File: config.mk
export PLATFORM = asap7
export DESIGN_NAME = alu_dr_injector
export DESIGN_NICKNAME = d
export VERILOG_FILES = /design/src/rtl/alu_dr_injector.sv
export SDC_FILE = /design/constraint.sdc
export NUM_CORES = 1
export LEC_CHECK = 0
export ABC_AREA = 1
export BUFFER_PORTS_ARGS = -buffer_cell BUFx2_ASAP7_75t_R
export CAP_MARGIN = 30
export CORE_MARGIN = 1.5
export CORE_UTILIZATION = 50
export CORNER = WC
export CTS_BUF_LIST = BUFx4_ASAP7_75t_R
export CTS_CLUSTER_DIAMETER = 8
export DETAILED_ROUTE_END_ITERATION = 16
export PLACE_DENSITY = 0.74
export SYNTH_ARGS = -nofsm -noshare
export SYNTH_HDL_FRONTEND = slang
export SYNTH_SLANG_ARGS = --single-unit
File: constraint.sdc
# times in ps, capacitances in fF
create_clock -name clk -period 520 [get_ports clk]
set_clock_uncertainty 5 [all_clocks]
set_input_delay 0 -clock clk [delete_from_list [all_inputs] [get_ports clk]]
set_output_delay 0 -clock clk [all_outputs]
set_load 2 [all_outputs]
File: src/rtl/alu_dr_injector.sv
// rtl/alu_dr_injector.sv - clocked dual-rail token injector feeding the self-timed ALU stage
//
// Buffers binary operand words in a small FIFO, encodes each one as a dual-rail
// codeword and runs the four-phase return-to-zero handshake against ack_in.
//
// Optional feature macro: ALU_DR_ACK_TIMEOUT_EN (ack watchdog driving err).
//
// Ports:
//   clk, rst_n        clock (rising edge), asynchronous active-low reset
//   in_valid/in_ready operand word handshake; in_ready = !full
//   in_a, in_b        binary operands (W bits)
//   in_sub            1 = subtract, 0 = add
//   a_dr, b_dr        dual-rail operands (2W wires), bit i on [2i+1]=true, [2i]=false
//   sub_dr            dual-rail op select, [1]=true, [0]=false
//   ack_in            ack_out of the ALU stage (asynchronous)
//   busy              handshake in progress (state != SPACER)
//   level             FIFO occupancy
//   err               ack watchdog flag (0 unless ALU_DR_ACK_TIMEOUT_EN)

module alu_dr_injector #(
    parameter int W           = 4,
    parameter int DEPTH       = 4,
    parameter int SYNC_STAGES = 2,
    parameter int TIMEOUT     = 255
) (
    input  logic                     clk,
    input  logic                     rst_n,
    input  logic                     in_valid,
    output logic                     in_ready,
    input  logic [W-1:0]             in_a,
    input  logic [W-1:0]             in_b,
    input  logic                     in_sub,
    output logic [2*W-1:0]           a_dr,
    output logic [2*W-1:0]           b_dr,
    output logic [1:0]               sub_dr,
    input  logic                     ack_in,
    output logic                     busy,
    output logic [$clog2(DEPTH):0]   level,
    output logic                     err
);

    localparam int AW = $clog2(DEPTH);
    localparam int LW = AW + 1;
    localparam int DW = 2 * W + 1;

    typedef enum logic [1:0] {
        SPACER = 2'd0,
        DATA   = 2'd1,
        RTZ    = 2'd2
    } state_t;

    state_t state, next_state;

    function automatic logic [2*W-1:0] encode(input logic [W-1:0] v);
        logic [2*W-1:0] r;
        for (int i = 0; i < W; i++) begin
            r[2*i+1] = v[i];
            r[2*i]   = ~v[i];
        end
        return r;
    endfunction

    // ---------------------------------------------------------------
    // ack synchroniser
    // ---------------------------------------------------------------
    logic [SYNC_STAGES-1:0] ack_sync;
    logic                   ack_s;

    always_ff @(posedge clk or negedge rst_n) begin
        if (!rst_n) begin
            ack_sync <= '0;
        end else begin
            ack_sync <= {ack_sync[SYNC_STAGES-2:0], ack_in};
        end
    end

    assign ack_s = ack_sync[SYNC_STAGES-1];

    // ---------------------------------------------------------------
    // input FIFO; pointers carry one extra wrap bit so that
    // wr_ptr - rd_ptr is the occupancy directly
    // ---------------------------------------------------------------
    logic [DW-1:0] mem [DEPTH];
    logic [AW:0]   wr_ptr, rd_ptr;
    logic          full, push, pop;
    logic [DW-1:0] head;

    assign level    = wr_ptr - rd_ptr;
    assign full     = (level == LW'(DEPTH));
    assign in_ready = !full;
    assign push     = in_valid && !full;
    assign head     = mem[rd_ptr[AW-1:0]];

    always_ff @(posedge clk) begin
        if (push) begin
            mem[wr_ptr[AW-1:0]] <= {in_a, in_b, in_sub};
        end
    end

    always_ff @(posedge clk or negedge rst_n) begin
        if (!rst_n) begin
            wr_ptr <= '0;
            rd_ptr <= '0;
        end else begin
            if (push) wr_ptr <= wr_ptr + 1'b1;
            if (pop)  rd_ptr <= rd_ptr + 1'b1;
        end
    end

    // ---------------------------------------------------------------
    // handshake FSM
    // ---------------------------------------------------------------
    always_ff @(posedge clk or negedge rst_n) begin
        if (!rst_n) begin
            state <= SPACER;
        end else begin
            state <= next_state;
        end
    end

    // pop decisions look at the registered level, so an entry written on
    // this edge is not visible until the next one (no fall-through)
    always_comb begin
        next_state = state;
        pop        = 1'b0;
        case (state)
            SPACER: begin
                if (!ack_s && level != '0) begin
                    pop        = 1'b1;
                    next_state = DATA;
                end
            end
            DATA: begin
                if (ack_s) next_state = RTZ;
            end
            RTZ: begin
                if (!ack_s) begin
                    if (level != '0) begin
                        pop        = 1'b1;
                        next_state = DATA;
                    end else begin
                        next_state = SPACER;
                    end
                end
            end
            default: next_state = SPACER;
        endcase
    end

    assign busy = (state != SPACER);

    // rails are pure flops: loaded on a pop, cleared whenever we leave DATA.
    // A pop only happens from SPACER/RTZ where rails are already zero, so a
    // spacer always separates two codewords.
    always_ff @(posedge clk or negedge rst_n) begin
        if (!rst_n) begin
            a_dr   <= '0;
            b_dr   <= '0;
            sub_dr <= '0;
        end else if (pop) begin
            a_dr   <= encode(head[DW-1:W+1]);
            b_dr   <= encode(head[W:1]);
            sub_dr <= {head[0], ~head[0]};
        end else if (next_state != DATA) begin
            a_dr   <= '0;
            b_dr   <= '0;
            sub_dr <= '0;
        end
    end

    // ---------------------------------------------------------------
    // ack watchdog
    // ---------------------------------------------------------------
`ifdef ALU_DR_ACK_TIMEOUT_EN
    localparam int CW = ($clog2(TIMEOUT + 1) > 8) ? $clog2(TIMEOUT + 1) : 8;

    logic [CW-1:0] wd_cnt;
    logic          err_q;

    // counter saturates at TIMEOUT; err is raised on the edge it gets there
    always_ff @(posedge clk or negedge rst_n) begin
        if (!rst_n) begin
            wd_cnt <= '0;
            err_q  <= 1'b0;
        end else begin
            if (next_state != state) begin
                wd_cnt <= '0;
            end else if (state != SPACER && wd_cnt != CW'(TIMEOUT)) begin
                wd_cnt <= wd_cnt + CW'(1);
                if (wd_cnt == CW'(TIMEOUT - 1)) err_q <= 1'b1;
            end
        end
    end

    assign err = err_q;
`else
    assign err = 1'b0;
`endif

endmodule
After elaboration in Yosys (flattened, before gate mapping)
Memories as Yosys holds them, arrays and structs flattened.
Cells that the tools add are included.
Widths: inputs -> output; s select.

cells by class
  $add $sub $neg = 3
  equality and inequality tests = 4
  mux-type cells = 16
  bitwise logic cells = 9
  reduce and logical (&&, ||, !) cells = 8

operators with widths
  cell                 count
  $mux 8               3
  $mux 2               5
  $not 1->1            9
  $add 3x1->3 const B  2
  $mux 1               6
  $pmux 2 s3           1
  $reduce_bool 2->1    2
  $eq 3x3->1 const B   1
  $reduce_bool 3->1    1
  $sub 3x3->3          1
  $eq 2x1->1 const B   1
  $eq 2x2->1 const B   1
  $logic_and 1x1->1    2
  $logic_not 1->1      2
  $logic_not 2->1      1
  $ne 2x1->1 const B   1
  $pmux 1 s2           1

word-level totals
  flip-flop bits (word level) = 28
  memory bits (writable) = 36
  bits of input ports = 13
  output and inout port bits = 24
  logic and storage cells = 48
  memories = 1

memories
  memory  depth  width  read ports  clocked after memory_dff  wr ports  RTL line  source
  mem     4      9      1           0                         1         83        logic [DW-1:0] mem [DEPTH];

Depth between registers and ports, before layout
Gate-level depths: netlist of run 1.

  depth in word-level cells = 8
  depth in mapped cells = 11

Worst setup path after synthesis of run 1
OpenSTA, ideal clock, no wires.

  kind = register to register
  start = reg rd_ptr[0]
  end = mem mem[1][0] (netlist bit)
  arrival = 536.2 ps
  path slack = -51.1 ps
  cell stages (with the launch flop) = 11
  clock period less this slack = 571.1 ps
  cells stage by stage = DFFASRHQNx1 > BUFx2 > BUFx2 > NOR2x1 > FAx1 > XOR2x2 > XOR2x2 > OAI21x1 > BUFx6f > OAI21x1 > NAND2x2

between the ends
  word-level cells in the longest chain between the ends = 6

ends and longest elaborated chain
  what                          RTL line  source
  from (decl)                   84        logic [AW:0] wr_ptr, rd_ptr;
  from (signal assigned)        106       if (pop) rd_ptr <= rd_ptr + 1'b1;
  $sub 3x3->3                   88        assign level = wr_ptr - rd_ptr;
  $eq 3x3->1                    89        assign full = (level == LW'(DEPTH));
  $logic_not 1->1               91        assign push = in_valid && !full;
  $logic_and 1x1->1             91
  $mux 1                        95        if (push) begin
  $mux 1 (implied by the code)  96        mem[wr_ptr[AW-1:0]] <= {in_a, in_b, in_sub};
  to (decl)                     83

Every way passes these cells.

Worst setup path after layout of run 1
  start = reg wr_ptr[0]
  end = mem mem[1][5] (netlist bit)

between the ends
  word-level cells in the longest chain between the ends = 6

ends and longest elaborated chain
  what                          RTL line  source
  from (decl)                   84
  from (signal assigned)        105       if (push) wr_ptr <= wr_ptr + 1'b1;
  $sub 3x3->3                   88
  $eq 3x3->1                    89
  $logic_not 1->1               91
  $logic_and 1x1->1             91
  $mux 1                        95
  $mux 1 (implied by the code)  96

Parallel ways exist; a longest one is shown, timed or not.

==> reports/qor.csv, run 1 <==
stage,metric,value,unit
pwr,pwr dens,11770,mW/mm^2
critical_path,"most used cell, CP",XOR2x2,
die,Rows,37,
route,M2 WL,382,um
critical_path,Critical Path Start Type,flop,
critical_path,Worst R2R Path Depth,9,
sta,Max transition margin,0.4198,
clock_tree,CTS Buf Count,9,
grt,first-pass GRT wire length,1.513,mm
grt,vias in the first global route,3174,
die,die height,13.38,um
sta,RSZ-0062 raised after global routing,false,
sta,fmax,2009,MHz
critical_path,r2r setup slk,22,ps
placement,placer's final routability congestion estimate,0.5256,
synth,Seq cells post-synth,64,
route,WL final,884,um
synth,sequential share of the synthesized area,0.3921,
synth,post-synthesis cell area,53.84,um^2
clock_tree,clock latency on the worst-skew pair,89,ps
sta,Final setup viols,0,
die,I/O Pins,37,
critical_path,Crit path arrival time,559,ps
sta,Tmin final,497.8,ps
synth,Syn Inst Count,384,
synth,async set-or-reset flop fraction in the synthesized netlist,0.4375,
synth,largest cells by area after synthesis,"DFFASRHQNx1 20%, DFFHQNx1 19%, OAI21x1 12%",
placement,DP Worst Slack,10.27,ps
critical_path,"slowest stage delay, CP",105,ps
grt,Overflow after GRT,0,
route,M4 WL post-DR,67,um
synth,"count leader, synth",INVx1,
critical_path,crit path kind,flop to flop,
sta,Tightest Pin Transition,185.7,ps
finish,Final Net Count,482,
grt,largest net degree at the start of global routing,29,
finish,proportion of layout cells with a drive suffix above 1,0.3383,
clock_tree,TritonCTS clock tree,built,
critical_path,slowest CP cell,DFFASRHQNx1,
sta,hold_ws,5.000,ps
finish,n_diodes,0,
die,initial core utilization,0.5226,
pwr,Max IR drop VDD,0.004862,V
run,Max Cap Viol,0,
sta,Slew Limit Fails,0,
sta,final setup margin,22.18,ps
critical_path,Crit Reg-Reg Startpoint,wr_ptr[0],
clock_tree,clock root cell,BUFx4,
placement,IO buf count,35,
route,DRT Pass-1 Iters,4,
critical_path,Worst R2R End,mem[1][5],
synth,post-synth top area share,0.1971,
clock_tree,Max Buffers Root-to-Sink,2,
route,"antenna viol nets, final",0,
critical_path,"Largest delay share family, worst path",XOR/XNOR gates,
grt,GR Util All Layers,0.06459,
placement,Placed Cells incl. Taps,505,
route,DRC,0,
sta,final hold vios,0,
die,die area,178.9,um^2
sta,Tcrit/Tclk final,0.9573,
critical_path,CP required,581,ps
synth,Synth cell types,28,
finish,P&R area growth vs syn,14.24,%
run_status,run status,completed,
critical_path,crit-path cells,INVx2 > NOR2x2 > FAx1 > XOR2x2 > XOR2x2 > AOI21x1 > BUFx8 > NAND3x1 > NAND2x2,
clock_tree,register clock-pin slew on the reported worst setup and hold paths,31,ps
clock_tree,setup bufs post-CTS,0,
placement,hpwl dp,661.1,um
critical_path,CP bufs+invs,2,
synth,syn avg cell area,0.1402,um^2
die,DIE WIDTH,13.38,um
synth,Synth Warn #,1,
finish,Final Non-Filler Cells,547,
clock_tree,H-tree levels,3,
synth,Yosys top cell by area,DFFASRHQNx1,
pwr,P_leak,579.6,nW
clock_tree,Sink Count,64,
route,Vias/cell,6.040,
route,M3 WL,413,um
synth,leading cell types by count after synthesis,"62 x INVx1, 55 x OAI21x1, 36 x DFFHQNx1, 36 x NAND3x1, 30 x NAND2x2",
route,wire per inst,1.616,um
critical_path,endpoint class of the critical path,flop,
die,CORE AREA,103.0,um^2
route,initial DRC count,44,
synth,Post-synth top flop,DFFHQNx1,
route,Vias,3304,
critical_path,CP Max Fanout,26,
hold_path,HP Class,primary input to asynchronous set/reset pin,
[state kept, by name (all words and copies together), names as in the netlist]
| name | flops |
|---|---|
| mem | 36 |
| a_dr | 8 |
| b_dr | 8 |
| rd_ptr | 3 |
| wr_ptr | 3 |
| ack_sync | 2 |
| state | 2 |
| sub_dr | 2 |
[per-stage QoR]
step                      TNS (ps)  cell area, um^2  power (mW)  utilization
after detailed placement         0            58.15      0.6579       0.5643
after CTS                        0            61.37      0.7283       0.5956
after global placement           0            58.15      0.6502       0.5643
after global routing             0            61.51      0.7570       0.5970
final                            0            61.51      0.7239       0.5970
after floorplan             -213.0            55.36      0.6103            -
[what timing repair did]
action,in CTS,in global routing
setup endpoints to repair,0,34
hold buffers,25,1
endpoints found under the hold margin,65,2
resized for setup,0,3
[power by group]
group	switching (mW)	internal (mW)	leakage, nW	total, mW
Combinational	0.264	0.168	392	0.432
Clock	0.0387	0.0316	21.3	0.0703
Sequential	0.0232	0.198	166	0.222
[tightest hold or removal path, delay by kind of cell]
family | cells | cell delay, ps
buffers and inverters | 4 | 152
[layout by cell type, fill, tap and decap left out]
master / instances
NAND3x1: 36
BUFx6f: 1
OAI21x1: 55
AOI21x1: 2
OR2x2: 1
AND2x2: 17
BUFx4: 11
DFFHQNx1: 36
INVx2: 8
XOR2x1: 1
XNOR2x2: 2
AO21x1: 27
BUFx8: 1
BUFx4f: 1
INVx1: 63
DFFASRHQNx1: 28
AOI22x1: 6
NOR2x1: 5
OA21x2: 4
BUFx5: 1
AND3x1: 1
TIEHIx1: 28
INVx3: 2
NAND2x2: 30
XOR2x2: 7
TIELOx1: 1
FAx1: 1
NAND2x1: 23
NOR2x2: 2
BUFx3: 1
BUFx2: 71
[logic make-up after synthesis]
family / after synthesis / share of synthesized area
fa+ha+maj: 1 / 0.003791
buf+inv: 98 / 0.1121
compound gates: 94 / 0.1912
flops: 64 / 0.3921
xor+xnor: 10 / 0.03006
simple gates: 115 / 0.2692
other cells: 2 / 0.001625
[layer usage]
metal	share of wire	track usage	up-vias
M1	-	-	1327
M2	0.43	0.1592	1810
M3	0.47	0.1207	145
M4	0.076	0.01744	22
M5	0.024	0.01859	0
M6	0	0	0
M7	0	0	-
[worst max-delay path by stage]
| stage | start | end | slack (ps) | cells after the start |
|---|---|---|---|---|
| after global placement | wr_ptr[0] | wr_ptr[0] | 22 | 8 |
| after floorplan | rd_ptr[0] | mem[1][0] | -7 | 10 |
| after CTS | wr_ptr[0] | wr_ptr[1] | 9 | 9 |
| final | wr_ptr[0] | mem[1][5] | 22 | 9 |
| after detailed placement | wr_ptr[0] | wr_ptr[0] | 10 | 8 |
| after global routing | wr_ptr[0] | mem[1][5] | 2 | 9 |
[area by class of cell]
class                   instances  area, um^2
clock buffers                  11       1.123
inverters                      68       3.091
well taps                      74       2.158
fillers                       531       41.52
tie cells                      29       1.268
repair buffers                 76       5.817
multi-input cells             220       26.67
flip-flops and latches         64       21.11
clock inverters                 5      0.2770
Note: power is estimated with default switching activity, not from simulation.
==> run 2, diff against run 1 <==
Settings changed: PLACE_DENSITY 0.74 to 0.73.
==> reports/qor.csv, run 2 (same netlist as run 1, synthesis figures left out) <==
stage,metric,value,unit,change
finish,P&R area growth vs syn,14.11,%,
placement,IO buf count,35,,unchanged
sta,RSZ-0062 raised after global routing,false,,
die,CORE AREA,103.0,um^2,unchanged
route,Vias,3318,,+0.42%
placement,Placement Cell Area,58.12,um^2,about the same
placement,placer's final routability congestion estimate,0.5239,,-0.32%
clock_tree,TritonCTS clock tree,built,,
die,I/O Pins,37,,unchanged
die,initial core utilization,0.5226,,unchanged
critical_path,CP bufs+invs,2,,unchanged
sta,final setup margin,27.35,ps,+5.170 ps
pwr,Max IR drop VDD,0.004127,V,-15%
critical_path,r2r setup slk,27,ps,+5 ps
grt,vias in the first global route,3261,,+2.7%
clock_tree,clock root cell,BUFx4,,
hold_path,hold-critical path depth,5,,
pwr,P_leak,578.2,nW,-0.23%
sta,hold_ws,5.129,ps,+0.1294 ps
clock_tree,Max Buffers Root-to-Sink,2,,unchanged
critical_path,CP required,575,ps,-6 ps
clock_tree,setup bufs post-CTS,0,,unchanged
critical_path,CP Max Fanout,20,,-23%
clock_tree,clock latency on the worst-skew pair,91,ps,+2 ps
finish,proportion of layout cells with a drive suffix above 1,0.3404,,+0.002114
finish,final instance area,61.44,um^2,-0.12%
route,"antenna viol nets, final",0,,unchanged
finish,fillers,533,,+0.38%
sta,Tmin final,492.6,ps,-5.170 ps
sta,Tcrit/Tclk final,0.9474,,-0.009942
route,wire per inst,1.654,um,+2.4%
critical_path,Critical Path Start Type,flop,,
clock_tree,CTS Buf Count,9,,unchanged
critical_path,"slowest stage delay, CP",114,ps,+9 ps
finish,max FFs per register,36,,unchanged
finish,n_diodes,0,,unchanged
grt,Overflow after GRT,0,,unchanged
critical_path,Worst R2R Path Depth,6,,-3
die,die area,178.9,um^2,unchanged
clock_tree,register clock-pin slew on the reported worst setup and hold paths,35,ps,+4 ps
route,WL final,905,um,+2.4%
finish,most frequent cells in the layout,"71 x BUFx2, 62 x INVx1, 55 x OAI21x1",,
placement,DP Worst Slack,17.60,ps,+7.328 ps
grt,largest net degree at the start of global routing,29,,unchanged
critical_path,endpoint class of the critical path,flop,,
run,Max Cap Viol,0,,unchanged
die,Rows,37,,unchanged
grt,first-pass GRT wire length,1.541,mm,+1.9%
critical_path,Crit Reg-Reg Startpoint,rd_ptr[0],,
critical_path,crit-path cells,BUFx3 > INVx1 > NOR2x1 > AOI22x1 > AND2x2 > AO21x1,,
placement,hpwl dp,666.3,um,+0.79%
clock_tree,H-tree levels,3,,unchanged
sta,Max transition margin,0.4301,,+0.01031
sta,Tightest Pin Transition,182.4,ps,-3.299 ps
critical_path,Worst R2R End,a_dr[2],,
run_status,run status,completed,,
sta,Final setup viols,0,,unchanged
critical_path,"Largest delay share family, worst path",buffers and inverters,,
critical_path,crit path kind,flop to flop,,
critical_path,Crit path arrival time,548,ps,-11 ps
critical_path,slowest CP cell,DFFASRHQNx1,,
route,DRC,0,,unchanged
grt,GR Util All Layers,0.06640,,+0.001808
hold_path,worst min-delay path startpoint,ack_in,,
finish,"commonest non-fill, non-tap cell in the layout",BUFx2,,
pwr,pwr dens,11780,mW/mm^2,+0.12%
sta,final hold vios,0,,unchanged
sta,Slew Limit Fails,0,,unchanged
route,DRT Pass-1 Iters,2,,-2
route,Vias/cell,6.066,,+0.42%
finish,Final Util,0.5963,,-0.0007070
clock_tree,Sink Count,64,,unchanged
route,initial DRC count,46,,+4.5%
die,die height,13.38,um,unchanged
sta,fmax,2030,MHz,+1.0%
hold_path,HP Class,primary input to flop,,
finish,Final Net Count,482,,unchanged
die,DIE WIDTH,13.38,um,unchanged
hold_path,Hold EP,ack_sync[0],,
## run 2: changes by cell type in the layout (fill, tap and decap cells not counted), sizes merged
cell / delta
INV: +2
BUF: -2
## run 2: layout make-up
| cell class | instances | area, um^2 | area share |
|---|---|---|---|
| clock buffers | 9 | 0.9185 | 0.01495 |
| inverters | 68 | 3.091 | 0.05031 |
| multi-input cells | 220 | 26.67 | 0.4340 |
| tie cells | 29 | 1.268 | 0.02065 |
| clock inverters | 7 | 0.4666 | 0.007594 |
| repair buffers | 76 | 5.759 | 0.09374 |
| flip-flops and latches | 64 | 21.11 | 0.3436 |
| well taps | 74 | 2.158 | 0.03512 |
## run 2: how the worst max path moves through the flow
stage | start | end | slack [ps] | cells past startpoint
after floorplan | rd_ptr[0] | mem[1][0] | -7 | 10
after global placement | wr_ptr[0] | wr_ptr[0] | 26 | 8
after detailed placement | wr_ptr[0] | wr_ptr[0] | 18 | 8
after CTS | wr_ptr[0] | wr_ptr[0] | 15 | 8
after global routing | wr_ptr[0] | mem[2][5] | 8 | 9
final | rd_ptr[0] | a_dr[2] | 27 | 6
## run 2: where the power goes
group / internal, mW / switching [mW] / leakage, nW / total (mW)
Sequential: 0.198 / 0.0233 / 166 / 0.222
Combinational: 0.167 / 0.265 / 391 / 0.433
Clock: 0.0280 / 0.0416 / 21.2 / 0.0697
Total: 0.394 / 0.330 / 578 / 0.724
## run 2: metrics by stage
stage               cells  setup TNS [ps]  power [mW]
finish                547               0      0.7239
global route          547               0      0.7576
CTS                   547               0      0.7294
detailed placement    505               0      0.6593
global placement      505               0      0.6528
floorplan             411          -213.0      0.6103
## run 2: worst min-delay path, stage by stage
cell   delay [ps]
BUFx2          23
BUFx2          26
BUFx2          26
BUFx2          26
BUFx2          26
## run 2: layer usage
| metal | GRT usage | share of wire | up-vias | wire, um |
|---|---|---|---|---|
| M4 | 0.01700 | 0.080 | 32 | 72 |
| M7 | 0 | 0 | - | 0 |
| M2 | 0.1549 | 0.40 | 1793 | 365 |
| M5 | 0.01927 | 0.027 | 0 | 24 |
| M3 | 0.1321 | 0.49 | 165 | 443 |
| M1 | - | - | 1328 | - |
| M6 | 0 | 0 | 0 | 0 |
## run 2: what timing repair did
action / 4_1_cts / 5_1_grt
endpoints found under the hold margin: 67 / 0
resized for setup: 0 / 2
hold buffers: 26 / 0
setup endpoints to repair: 0 / 29
==> run 3, diff against run 2 <==
==> constraint.sdc (replaced) <==
# times in ps, capacitances in fF
create_clock -name clk -period 520 [get_ports clk]
set_clock_uncertainty 5 [all_clocks]
set_input_delay 104 -clock clk [delete_from_list [all_inputs] [get_ports clk]]
set_output_delay 104 -clock clk [all_outputs]
set_load 2 [all_outputs]
==> reports/qor.csv, run 3 (same netlist as run 1, synthesis figures left out) <==
stage,metric,value,unit,change
grt,GR Util All Layers,0.06095,,-0.005445
sta,Max transition margin,0.4283,,-0.001745
sta,Tmin final,536.2,ps,+43.55 ps
critical_path,CP Max Fanout,3,,-85%
route,DRC,0,,unchanged
hold_path,hold-critical path depth,2,,-3
critical_path,Crit Reg-Reg Startpoint,wr_ptr[0],,
clock_tree,H-tree levels,3,,unchanged
die,die area,178.9,um^2,unchanged
critical_path,CP startpoint,wr_ptr[0],,
critical_path,CP bufs+invs,2,,unchanged
die,die height,13.38,um,unchanged
critical_path,endpoint class of the critical path,output port,,
critical_path,"slowest stage delay, CP",103,ps,-11 ps
critical_path,Crit path arrival time,427,ps,-120 ps
route,DRT Pass-1 Iters,3,,+1
grt,Overflow after GRT,0,,unchanged
route,WL final,851,um,-6.0%
placement,IO buf count,35,,unchanged
sta,hold_ws,33.01,ps,+27.89 ps
placement,DP Worst Slack,16.61,ps,-0.9926 ps
hold_path,HP Class,primary input to flop,,
clock_tree,Max Buffers Root-to-Sink,2,,unchanged
route,"antenna viol nets, final",0,,unchanged
sta,RSZ-0062 raised after global routing,true,,
run,Max Cap Viol,0,,unchanged
clock_tree,TritonCTS clock tree,built,,
pwr,total power after layout,0.7256,mW,+0.23%
critical_path,r2r setup slk,17,ps,-10 ps
grt,largest net degree at the start of global routing,37,,+28%
critical_path,Worst R2R End,mem[3][1],,
grt,vias in the first global route,2875,,-12%
finish,P&R area growth vs syn,11.40,%,
placement,placer's final routability congestion estimate,0.5214,,-0.48%
critical_path,crit path kind,flop to output port,,
finish,Final Net Count,461,,-4.4%
critical_path,Critical Path Start Type,flop,,
die,initial core utilization,0.5226,,unchanged
route,initial DRC count,27,,-41%
pwr,pwr dens,12100,mW/mm^2,+2.7%
sta,Slew Limit Fails,0,,unchanged
critical_path,"Largest delay share family, worst path",XOR/XNOR gates,,
grt,first-pass GRT wire length,1.406,mm,-8.8%
finish,fillers,554,,+3.9%
route,wire per inst,1.618,um,-2.2%
finish,proportion of layout cells with a drive suffix above 1,0.3119,,-0.02843
hold_path,worst min-delay path startpoint,ack_in,,
sta,fmax,1865,MHz,-8.1%
finish,n_diodes,0,,unchanged
run_status,run status,"complete, but fails checks",,
finish,max FFs per register,36,,unchanged
pwr,Max IR drop VDD,0.006000,V,+45%
clock_tree,clock root cell,BUFx4,,
sta,Tightest Pin Transition,182.9,ps,+0.5584 ps
critical_path,crit-path cells,INVx2 > NOR2x2 > FAx1 > XOR2x2 > XOR2x2 > NAND2x1 > BUFx3,,
pwr,P_leak,560.2,nW,-3.1%
sta,final hold vios,0,,unchanged
route,Vias/cell,6.029,,-0.61%
die,Rows,37,,unchanged
route,Vias,3171,,-4.4%
finish,most frequent cells in the layout,"61 x INVx1, 55 x OAI21x1, 50 x BUFx2",,
finish,Final Non-Filler Cells,526,,-3.8%
clock_tree,register clock-pin slew on the reported worst setup and hold paths,32,ps,-3 ps
placement,Placed Cells incl. Taps,505,,unchanged
critical_path,"most used cell, CP",XOR2x2,,
placement,hpwl dp,643.3,um,-3.5%
sta,Tcrit/Tclk final,1.031,,+0.08374
critical_path,slowest CP cell,DFFASRHQNx1,,
sta,Final setup viols,2,,+2
run_status,violations in the final reports,setup timing,,
hold_path,Hold EP,ack_sync[0],,
clock_tree,clock latency on the worst-skew pair,90,ps,about the same
clock_tree,Sink Count,64,,unchanged
critical_path,CP required,411,ps,-164 ps
die,I/O Pins,37,,unchanged
sta,final setup margin,-16.19,ps,-43.55 ps
clock_tree,CTS Buf Count,9,,unchanged
finish,"commonest non-fill, non-tap cell in the layout",INVx1,,
die,DIE WIDTH,13.38,um,unchanged
die,CORE AREA,103.0,um^2,unchanged
critical_path,Worst R2R Path Depth,10,,+4
run 3: cell count changes in the layout (fill, tap and decap cells not counted), sizes merged:
cell,delta
BUF,-21
run 3: final cells by class:
class | count | area, um^2 | area share
multi-input combinational | 220 | 26.67 | 0.4446
sequential | 64 | 21.11 | 0.3520
tap | 74 | 2.158 | 0.03597
clock inverter | 7 | 0.4520 | 0.007535
timing repair buffer | 55 | 4.316 | 0.07195
clock buffer | 9 | 0.9185 | 0.01531
tie | 29 | 1.268 | 0.02115
inverter | 68 | 3.091 | 0.05153
run 3: worst register-to-register path, stage delays in order, from the launching register on:
cell,delay [ps]
DFFASRHQNx1,103
INVx2,26
NOR2x2,18
FAx1,39
XOR2x2,52
XOR2x2,46
BUFx2,36
AOI21x1,32
BUFx2,65
NAND3x1,36
NAND2x2,25
run 3: per-stage QoR:
stage	utilization	TNS, ps	instance area, um^2
after global routing	0.5821	-55.42	59.98
after global placement	0.5639	0	58.10
after detailed placement	0.5639	0	58.10
after floorplan	-	-213.0	55.36
after CTS	0.5796	-28.89	59.72
final	0.5821	-22.62	59.98
run 3: repair_timing:
item | CTS | global route
setup buffers | 3 | 1
pin swaps | 3 | 0
hold buffers | 0 | 1
hold endpoints to repair | 0 | 1
setup endpoints to repair | 2 | 3
resized for setup | 2 | 4
run 3: worst max path at each step:
stage	slack (ps)	end	cells after the start
detailed placement	17	wr_ptr[0]	8
floorplan	-7	mem[1][0]	10
global placement	25	wr_ptr[0]	8
CTS	-19	in_ready	7
global route	-33	in_ready	7
finish	-16	in_ready	7
run 3: per-layer routing:
| layer | routed length [um] | GRT usage | vias up |
|---|---|---|---|
| M1 | - | - | 1287 |
| M4 | 72 | 0.02230 | 20 |
| M7 | 0 | 0 | - |
| M5 | 20 | 0.01655 | 0 |
| M3 | 407 | 0.1146 | 119 |
| M2 | 351 | 0.1452 | 1745 |
| M6 | 0 | 0 | 0 |
run 3: power by group:
group	switching, mW	internal, mW
Clock	0.0412	0.0277
Sequential	0.0230	0.198
Combinational	0.263	0.172
